$ cat config.mk
export PLATFORM = ihp-sg13g2
export DESIGN_NAME = mem_sweep_ctrl
export DESIGN_NICKNAME = d
export VERILOG_FILES = /design/src/rtl/mem_sweep_ctrl.sv
export SDC_FILE = /design/constraint.sdc
export NUM_CORES = 1
export LEC_CHECK = 0
export ABC_AREA = 1
export BUFFER_PORTS_ARGS = -buffer_cell sg13g2_buf_2
export CORE_MARGIN = 22
export CORE_UTILIZATION = 28
export DETAILED_ROUTE_END_ITERATION = 10
export GPL_ROUTABILITY_DRIVEN = 0
export GPL_TIMING_DRIVEN = 0
export PLACE_DENSITY_LB_ADDON = 0.3
export REMOVE_ABC_BUFFERS = 1
export SYNTH_ARGS = -nofsm -noshare
export SYNTH_HDL_FRONTEND = slang
export SYNTH_SLANG_ARGS = --single-unit
export TNS_END_PERCENT = 5
$ cat constraint.sdc
create_clock -name clk -period 3.8 [get_ports clk]
set_input_delay 0.38 -clock clk [delete_from_list [all_inputs] [get_ports clk]]
set_output_delay 0.38 -clock clk [all_outputs]
set_load 0.05 [all_outputs]
$ cat src/rtl/mem_sweep_ctrl.sv
// Fill / parallel-sweep / check controller for a 4-read, 1-write block RAM.
// Writes an address-derived pattern, reads it back four words per cycle and counts mismatches.
module mem_sweep_ctrl #(
  parameter int ADDR_W    = 7,
  parameter int WID_MEM   = 1,
  parameter int DEPTH_MEM = 128,
  parameter int CNT_W     = 16
) (
  input  logic               clk,
  input  logic               reset,
  input  logic               start,
  input  logic [WID_MEM-1:0] seed,
  output logic [ADDR_W-1:0]  raddr1,
  output logic [ADDR_W-1:0]  raddr2,
  output logic [ADDR_W-1:0]  raddr3,
  output logic [ADDR_W-1:0]  raddr4,
  output logic [ADDR_W-1:0]  waddr,
  output logic [WID_MEM-1:0] din,
  input  logic [WID_MEM-1:0] dout1,
  input  logic [WID_MEM-1:0] dout2,
  input  logic [WID_MEM-1:0] dout3,
  input  logic [WID_MEM-1:0] dout4,
  output logic               busy,
  output logic               done,
  output logic               pass,
  output logic [CNT_W-1:0]   err_count,
  output logic [2:0]         state_dbg
);

  typedef enum logic [2:0] {
    S_IDLE  = 3'd0,
    S_FILL  = 3'd1,
    S_READ  = 3'd2,
    S_DRAIN = 3'd3,
    S_DONE  = 3'd4
  } state_t;

  localparam int EXT_W = (WID_MEM > ADDR_W) ? WID_MEM : ADDR_W;
  localparam logic [ADDR_W-1:0] LAST_A = ADDR_W'(DEPTH_MEM - 1);
  localparam logic [ADDR_W-1:0] LAST_B = ADDR_W'(DEPTH_MEM - 4);

  function automatic logic [WID_MEM-1:0] pat(input logic [ADDR_W-1:0] a,
                                             input logic [WID_MEM-1:0] s);
    logic [EXT_W-1:0] ext;
    ext = EXT_W'(a);
    return ext[WID_MEM-1:0] ^ s;
  endfunction

  state_t             state_q, state_d;
  logic [ADDR_W-1:0]  wptr_q, wptr_d;
  logic [ADDR_W-1:0]  base_q, base_d;
  logic [ADDR_W-1:0]  chk_base_q;
  logic               valid_q;
  logic [WID_MEM-1:0] seed_q, seed_d;
  logic [CNT_W-1:0]   err_q, err_d;
  logic               pass_q, pass_d;
  logic               start_prev_q;

  logic [WID_MEM-1:0] dout_a [4];
  logic [2:0]         mm;
  logic [CNT_W:0]     err_sum;
  logic [CNT_W-1:0]   err_acc;

  assign dout_a[0] = dout1;
  assign dout_a[1] = dout2;
  assign dout_a[2] = dout3;
  assign dout_a[3] = dout4;

  // Compare the group whose addresses went out one cycle ago; the sum saturates.
  always_comb begin
    mm = 3'd0;
    for (int k = 0; k < 4; k++) begin
      if (dout_a[k] != pat(chk_base_q + ADDR_W'(k), seed_q)) mm = mm + 3'd1;
    end
    err_sum = {1'b0, err_q} + (CNT_W+1)'(mm);
    err_acc = err_sum[CNT_W] ? '1 : err_sum[CNT_W-1:0];
  end

  always_comb begin
    state_d = state_q;
    wptr_d  = wptr_q;
    base_d  = base_q;
    seed_d  = seed_q;
    err_d   = valid_q ? err_acc : err_q;
    pass_d  = pass_q;
    raddr1  = '0;
    raddr2  = '0;
    raddr3  = '0;
    raddr4  = '0;
    waddr   = '0;
    din     = '0;
    busy    = 1'b0;
    done    = 1'b0;
    case (state_q)
      S_IDLE: begin
        if (start && !start_prev_q) begin
          seed_d  = seed;
          err_d   = '0;
          pass_d  = 1'b0;
          wptr_d  = '0;
          state_d = S_FILL;
        end
      end
      S_FILL: begin
        busy   = 1'b1;
        waddr  = wptr_q;
        din    = pat(wptr_q, seed_q);
        wptr_d = wptr_q + ADDR_W'(1);
        if (wptr_q == LAST_A) begin
          wptr_d  = '0;
          base_d  = '0;
          state_d = S_READ;
        end
      end
      S_READ: begin
        // The RAM writes every cycle, so keep rewriting the last word with its own value.
        busy   = 1'b1;
        waddr  = LAST_A;
        din    = pat(LAST_A, seed_q);
        raddr1 = base_q;
        raddr2 = base_q + ADDR_W'(1);
        raddr3 = base_q + ADDR_W'(2);
        raddr4 = base_q + ADDR_W'(3);
        base_d = base_q + ADDR_W'(4);
        if (base_q == LAST_B) begin
          base_d  = '0;
          state_d = S_DRAIN;
        end
      end
      S_DRAIN: begin
        busy    = 1'b1;
        waddr   = LAST_A;
        din     = pat(LAST_A, seed_q);
        pass_d  = (err_d == '0);
        state_d = S_DONE;
      end
      S_DONE: begin
        done    = 1'b1;
        state_d = S_IDLE;
      end
      default: state_d = S_IDLE;
    endcase
  end

  always_ff @(posedge clk) begin
    if (reset) begin
      state_q      <= S_IDLE;
      wptr_q       <= '0;
      base_q       <= '0;
      chk_base_q   <= '0;
      valid_q      <= 1'b0;
      seed_q       <= '0;
      err_q        <= '0;
      pass_q       <= 1'b0;
      start_prev_q <= 1'b0;
    end else begin
      state_q      <= state_d;
      wptr_q       <= wptr_d;
      base_q       <= base_d;
      chk_base_q   <= base_q;
      valid_q      <= (state_q == S_READ);
      seed_q       <= seed_d;
      err_q        <= err_d;
      pass_q       <= pass_d;
      start_prev_q <= start;
    end
  end

  assign pass      = pass_q;
  assign err_count = err_q;
  assign state_dbg = state_q;

endmodule
After elaboration in Yosys (flattened, before gate mapping)
Index checks and enable logic that the tools add are counted.

storage, ports and cells
  output and inout bits = 58
  flip-flop bits (word level) = 38

cells by class
  muxes and demuxes = 28
  reduce and logical (&&, ||, !) cells = 14
  bitwise gates (word level) = 6
  equality and inequality tests = 13
  add/sub/neg operators = 12

operators by type and width
  operator             number
  $mux 16              4
  $mux 7               8
  $pmux 7 s2           3
  $mux 3               6
  $add 16x3->17        1
  $logic_not 16->1     1
  $add 7x1->7 const B  2
  $add 7x2->7 const B  2
  $eq 7x7->1 const B   2
  $pmux 3 s4           1
  $add 3x1->3 const B  3
  $reduce_and 2->1     4
  $add 7x3->7 const B  1
  $eq 3x2->1 const B   2
  $ne 2x2->1 const B   3
  $reduce_bool 2->1    3
  $xor 1x1->1          5
  $mux 1               4
  $ne 1x1->1           4
  $pmux 1 s2           2
  $add 1x1->1 const B  3
  $eq 3x1->1 const B   1
  $eq 3x3->1 const B   1
  $logic_not 3->1      1
  6 further kinds      6

Logic depth before layout (Yosys ltp)
Gate-level depths: netlist (run 1).

  word-level depth = 14
  depth in mapped cells = 20
  gate-level depth less buffers = 19

Least setup slack after synthesis (run 1)
OpenSTA, ideal clock, no wires.

  path type = register -> output
  from = register state_q[0], in the netlist state_dbg[0]
  to = output port raddr2[2]
  data arrival time = 1,858 ps
  cell stages (with the launch flop) = 8
  buffers on the path = 2
  path slack = 1,562 ps
  cell sequence = dfrbpq_1 nor2_1 inv_1 nor2_1 inv_1 buf_1 nor2b_1 buf_1

between the ends
  longest elaborated chain between the ends = 2

ends and longest elaborated chain
  element                 line  RTL
  start, declared         49    state_t state_q, state_d;
  start signal, assigned  157   state_q <= state_d;
  $eq 3x2->1              94    case (state_q)
  $mux 7                  94
  end, declared           14    output logic [ADDR_W-1:0] raddr2,

Every way passes these cells.

Final worst setup path (run 1)
  from = register seed_q
  to = register pass_q, in the netlist pass

between the ends
  longest elaborated chain between the ends = 14
  elaborated cells between the ends (all ways) = 20
  those cells by class = add/sub (4); eq/ne (4); mux (7); bitwise (4); reduce/logical (1)

ends and longest elaborated chain
  element                 line  RTL
  start, declared         54    logic [WID_MEM-1:0] seed_q, seed_d;
  start signal, assigned  152   seed_q <= '0;
  start signal, assigned  162   seed_q <= seed_d;
  $xor 1x1->1             46    return ext[WID_MEM-1:0] ^ s;
  $ne 1x1->1              73    if (dout_a[k] != pat(chk_base_q + ADDR_W'(k), seed_q)) mm = mm + 3'd1;
  $mux 1                  73
  $add 3x1->3             73
  $mux 3                  73
  $add 3x1->3             73
  $mux 3                  73
  $add 3x1->3             73
  $mux 3 *                73
  $add 16x3->17 *         75    err_sum = {1'b0, err_q} + (CNT_W+1)'(mm);
  $mux 16 *               76    err_acc = err_sum[CNT_W] ? '1 : err_sum[CNT_W-1:0];
  $mux 16 *               84    err_d = valid_q ? err_acc : err_q;
  $logic_not 16->1 *      134   pass_d = (err_d == '0);
  $pmux 1 s2 *            94
  end signal, assigned    164   pass_q <= pass_d;
  end, declared           56    logic pass_q, pass_d;

Mark *: on every way between the ends. The rest lies on a longest branch, timed or not.
A chain may end at the register's enable or synchronous reset.

==> impl_metrics.yaml, run 1 <==
status:
  status: "finished, final reports clean"
clocking:
  cts_hold_buf: 0
  clock_sinks: 35
  cts_setup_buffers: 0
  cts_buffers: 9
  clkTransAtPathRegs_ns: 0.04
  clock_path_buffers: 2
  cts_max_level: 3
  cts_tree: "done"
  post_cts_resized: 0
  clk_latency_ns: 0.22
  root_buffer: "buf_4"
sta:
  final-hold-violation-count: 0
  tightest_slew_ns: 0.277
  fmax_ghz: 0.517
  drv_fanout: 0
  fin_tns_setup_ns: 0
  max_slew_margin_pct: 89.0
  min_period_ns: 1.93
  fin_skew_ns: 0.00298
  layout_worst_path_cycle_share_pct: 50.9
  rsz0062_at_grt: "no"
  setup_viol: 0
  drv_slew: 0
job:
  cap_violations: 0
synth:
  syn_area_sq_mm: 0.00413
  avgSynthCellArea_sq_um: 12.9
  ys_top_cells_by_count: "nand2_1, nor2_1, inv_1"
  post-synth-top-area-cell: "dfrbpq_1"
  yosysWarnings: 1
  ys_seq_elements: 35
  seq_area_frac_synth_pct: 41.6
  synthCells: 319
  synth.distinct_cells: 29
  yosys-top-cells-area: "dfrbpq_1, nand2_1, nor2_1"
  ys_dominant_reg_cell: "dfrbpq_1"
  yosysTopAreaCellShare_pct: 41.6
  synth.most_common_cell: "nand2_1"
placed_design:
  dpl.cell_count: 403
  dp_hpwl_um: 7000
  io_buffers: 61
worst_setup_path:
  worst-setup-path-type: "flop to flop"
  cp-end-kind: "flop"
  crit_fanout: 8
  cp.arrival_ns: 2.04
  start_kind: "flop"
  critPathRequiredTime_ns: 3.91
die:
  design.core.area_sq_mm: 0.0142
  die_x_um: 165
  rows: 31
  start_util_pct: 29.1
  die_height_um: 165
  ios: 66
  tap_cells: 0
  die_area_sq_mm: 0.0274
finish:
  diodes: 0
  drive_gt1_share_pct: 21.8
  fin_nets: 422
  fillers: 958
  final_cells: 417
  seqCellArea_sq_mm: 0.00171
  area_growth_pct: 20.0
  multi_input_area_sq_mm: 0.00194
detailed_routing:
  routed_wl_um: 8380
  drt_iter0_drc: 100
  dr.pass1.iters: 4
  vias: 2098
  drc_errors: 0
  postRouteAntennaNets: 0
  avgRoutedWirePerCell_um: 20.1
  via_per_inst: 5.03
grt:
  grt-busiest-layer: "Metal2"
  use_metal3_pct: 7.22
  grt_pass1_vias: 2175
  antenna_found_initial: 0
  grt_usage_pct: 4.45
  gr-usage-metal4_pct: 0
  global_route.usage.metal2_pct: 11.0
  grt_pass1_wl_um: 13300
  grt_max_degree: 9
  overflow: 0
worst_hold_path:
  worstHoldPathType: "primary input to flop"
power_and_ir_drop:
  vdd_drop_max_uv: 2420
  power_density_mw_per_mm2: 230
  p_total_mw: 1.14
  power.leakage_nw: 590
==> routing by layer <==
layer / vias to the layer above / part of all wire (%) / wire [um]
Metal2: 899 / 52 / 4390
Metal4: 0 / 1.6 / 132
Metal3: 27 / 46 / 3860
Metal5: - / 0 / 0
Metal1: 1172 / - / -
==> flip-flops by register name, indices dropped and copies added, names as in the netlist <==
register,count
err_count,16
wptr_q,7
start_prev_q,1
seed_q,1
valid_q,1
pass,1
base_q,5
state_dbg,3
==> power by group <==
group          internal [mW]  switching, mW
Sequential             0.537         0.0211
Combinational          0.111          0.290
Clock                 0.0906         0.0905
==> stage by stage <==
step	utilization (%)	hold WS (ns)	cell area (sq um)	setup slack [ns]
2_1_floorplan	-	0.278	4170	0.954
3_3_place_gp	33.3	0.301	4730	1.78
3_5_place_dp	33.8	0.307	4790	1.76
4_1_cts	34.9	0.274	4950	1.84
5_1_grt	34.9	0.263	4950	1.65
6_report	34.9	0.286	4950	1.87
==> layout by cell type, fill, tap and decap left out, drive strengths merged <==
| cell | instances |
|---|---|
| xor2 | 4 |
| and2 | 1 |
| nor2 | 50 |
| nand3 | 10 |
| a22oi | 1 |
| tiehi | 35 |
| a221oi | 4 |
| tielo | 4 |
| inv | 48 |
| xnor2 | 8 |
| buf | 79 |
| o21ai | 15 |
| a21oi | 25 |
| and3 | 1 |
| nand2 | 65 |
| nor4 | 1 |
| dfrbpq | 35 |
| nor3 | 10 |
| nand4 | 1 |
| nand2b | 9 |
| nor2b | 11 |
==> logic make-up (layout without fill, tap and decap cells) <==
family | after synthesis | count (layout) | share of synthesized area, %
other | 2 | 39 | 0.352
and+or+nand+nor | 159 | 159 | 32.0
xor gates and xnor gates | 12 | 12 | 4.22
AOI/OAI and AO/OA | 45 | 45 | 10.9
buffers and inverters | 66 | 127 | 11.0
DFF | 35 | 35 | 41.6
==> critical path, cell delays in order, from the launching register on <==
cell	delay [ns]
dfrbpq_1	0.30
xnor2_1	0.20
nand4_1	0.22
nand2_1	0.11
nand2_1	0.09
a21oi_2	0.11
nor2b_2	0.05
nor2b_2	0.14
nor2_2	0.09
nand2_2	0.07
nand2b_1	0.08
nand2_2	0.04
nand3_1	0.10
nor2_1	0.08
nand3_1	0.10
nand2_1	0.05
==> area by class of cell <==
cell class	instances	share of cell area, %
inverters	43	4.73
tie cells	39	5.72
repair buffers	70	12.5
clock buffers	9	2.64
multi-input cells	216	39.2
flip-flops and latches	35	34.6
clock inverters	5	0.550
==> worst paths after layout <==
check / start / endpoint / slack (ns) / depth (start not counted)
min: reset / state_dbg[0]$_SDFFE_PP0P_ / 0.29 / 2
max reg2reg: seed_q$_SDFFE_PP0P_ / pass$_SDFFE_PP0P_ / 1.87 / 15
min reg2reg: wptr_q[3]$_SDFFE_PP0P_ / wptr_q[3]$_SDFFE_PP0P_ / 0.31 / 2
max: seed_q$_SDFFE_PP0P_ / pass$_SDFFE_PP0P_ / 1.87 / 15
No activity file was read; power rests on OpenSTA's default activity.
==> run 2, diff against run 1 <==
Settings changed: ABC_AREA 1 to 0.
Clock period 3.8 ns to 1.7 ns, I/O delays scaled along.
==> run 2 against run 1 <==
Sequential cell count did not move. Worst hold slack got worse by 0.18 ns. Synthesized area rose by 8.8%. Largest cell class unchanged. Highest routed layer unchanged.
==> impl_metrics.yaml, run 2 <==
sta:
  final-hold-violation-count: 0
  tightest_slew_ns: 0.322
  fin_skew_ns: 0.00439
  setup_viol: 0
  setup_slack_ns: 0.158
  fin_tns_setup_ns: 0
  fmax_ghz: 0.649
  hold_slack_ns: 0.108
  min_period_ns: 1.54
  max_slew_margin_pct: 87.1
  rsz0062_at_grt: "no"
  layout_worst_path_cycle_share_pct: 90.7
  drv_fanout: 0
  drv_slew: 0
finish:
  final_common_cell: "buf_2"
  stdcell_area_sq_mm: 0.00530
  fin_nets: 428
  postLayoutCoreUtil_pct: 33.7
  diodes: 0
  mostFrequentLayoutCells: "buf_2, a21oi_1, tiehi"
  final_cells: 423
  largest_register_ffs: 16
  drive_gt1_share_pct: 19.4
  area_growth_pct: 18.1
worst_setup_path:
  cpMaxStageDelayCell: "dfrbpq_1"
  crit_chain: "buf_1 > buf_2 > nand2b_2 > inv_1 > buf_2 > and2_1 > buf_2"
  critPathRequiredTime_ns: 1.53
  cp-end-kind: "output port"
  timing.rr.start: "seed_q$_SDFFE_PP0P_"
  cp_common_cell: "buf_2"
  cp.arrival_ns: 1.37
  max_stage_delay_ns: 0.18
  critPathLaunch: "state_dbg[0]$_SDFFE_PP0P_"
  crit_fanout: 8
  start_kind: "flop"
  worst-setup-path-type: "flop to output port"
die:
  die_x_um: 171
  die_area_sq_mm: 0.0291
  ios: 66
  die_height_um: 171
  design.core.area_sq_mm: 0.0157
  rows: 33
  tap_cells: 0
  start_util_pct: 28.5
detailed_routing:
  via_per_inst: 5.60
  dr.pass1.iters: 4
  wl_metal3_um: 4360
  vias: 2370
  drc_errors: 0
  avgRoutedWirePerCell_um: 23.1
  top_layer: "Metal4"
  metal2_length_um: 5210
  routed_wl_um: 9780
  wl_metal4_um: 206
  postRouteAntennaNets: 0
  drt_iter0_drc: 101
placed_design:
  placed_cell_area_sq_mm: 0.00512
  dpl.cell_count: 408
  dp_slack_ns: -0.0647
  io_buffers: 61
  dp_hpwl_um: 7900
synth:
  ys_top_cells_by_count: "a21oi_1, dfrbpq_1, nor2_1"
  yosys-top-cells-area: "dfrbpq_1, a21oi_1, nor2_1"
  syn_area_sq_mm: 0.00449
  post-synth-top-area-cell: "dfrbpq_1"
  ys_seq_elements: 35
  yosysTopAreaCellShare_pct: 38.2
  ys_dominant_reg_cell: "dfrbpq_1"
  yosysWarnings: 1
  seq_area_frac_synth_pct: 38.2
  synth.distinct_cells: 34
  synthCells: 321
  avgSynthCellArea_sq_um: 14.0
power_and_ir_drop:
  p_total_mw: 1.67
  vdd_drop_max_uv: 5290
  power.leakage_nw: 665
  clkPwrFrac_pct: 24.1
  power_switching_mw: 0.296
  swShare_pct: 17.8
  intPower_mw: 1.37
  power_density_mw_per_mm2: 315
  seqPwrFrac_pct: 67.4
  pwr-share-comb_pct: 8.5
clocking:
  cts_tree: "done"
  clk_latency_ns: 0.22
  cts_hold_buf: 0
  cts_buffers: 9
  clock_path_buffers: 2
  clock_sinks: 35
  clkTransAtPathRegs_ns: 0.04
  root_buffer: "buf_4"
  cts_max_level: 3
grt:
  grt_pass1_vias: 2415
  antenna_found_initial: 0
  grt_pass1_wl_um: 15400
  grt_usage_pct: 4.62
  grt_max_degree: 9
  overflow: 0
job:
  cap_violations: 0
status:
  status: "finished, final reports clean"
worst_hold_path:
  worstHoldPathType: "primary input to flop"
  hold_start: "start"
run 2: power by group through the flow:
stage | sequential [mW] | combinational (mW) | clock [mW]
floorplan | 1.14 | 0.0848 | 0
global placement | 1.14 | 0.121 | 0
detailed placement | 1.14 | 0.138 | 0
CTS | 1.12 | 0.139 | 0.422
global route | 1.12 | 0.158 | 0.458
finish | 1.12 | 0.142 | 0.402
run 2: cells by family after synthesis:
kind of cell / synth area share, %
flops: 38.2
buf+inv: 9.87
mux: 2.02
compound gates: 14.7
simple gates: 32.3
other cells: 0.323
xor+xnor: 2.59
run 2: final timing paths:
| kind | end | slack, ns | depth (start not counted) |
|---|---|---|---|
| worst max-delay path | raddr1[2] | 0.16 | 7 |
| worst min-delay path | start_prev_q$_SDFF_PP0_ | 0.11 | 2 |
| worst max register to register | pass$_SDFFE_PP0P_ | 0.16 | 8 |
| worst min register to register | base_q[6]$_SDFFE_PP0P_ | 0.32 | 2 |
run 2: what timing repair did:
action | in CTS | in global routing
pin swaps | 0 | 1
resized for setup | 3 | 5
setup buffers | 0 | 2
endpoints found under the setup margin | 9 | 24
run 2: critical path, delay by kind of cell (launching register included):
family | cells | cell delay (ns)
flip-flops | 1 | 0.18
AND/OR/NAND/NOR | 2 | 0.30
buffers and inverters | 5 | 0.67
run 2: per-layer routing:
metal   GRT usage (%)  vias up
Metal1              -     1290
Metal5              0        -
Metal3           7.49       32
Metal4          0.110        0
Metal2           11.3     1048
run 2: cell type report:
cell class / count / area [sq um]
timing repair buffer: 86 / 744
tie: 39 / 283
clock inverter: 5 / 27.2
sequential: 35 / 1720
inverter: 14 / 76.2
clock buffer: 9 / 131
multi-input combinational: 235 / 2320
fill: 1075 / 10400
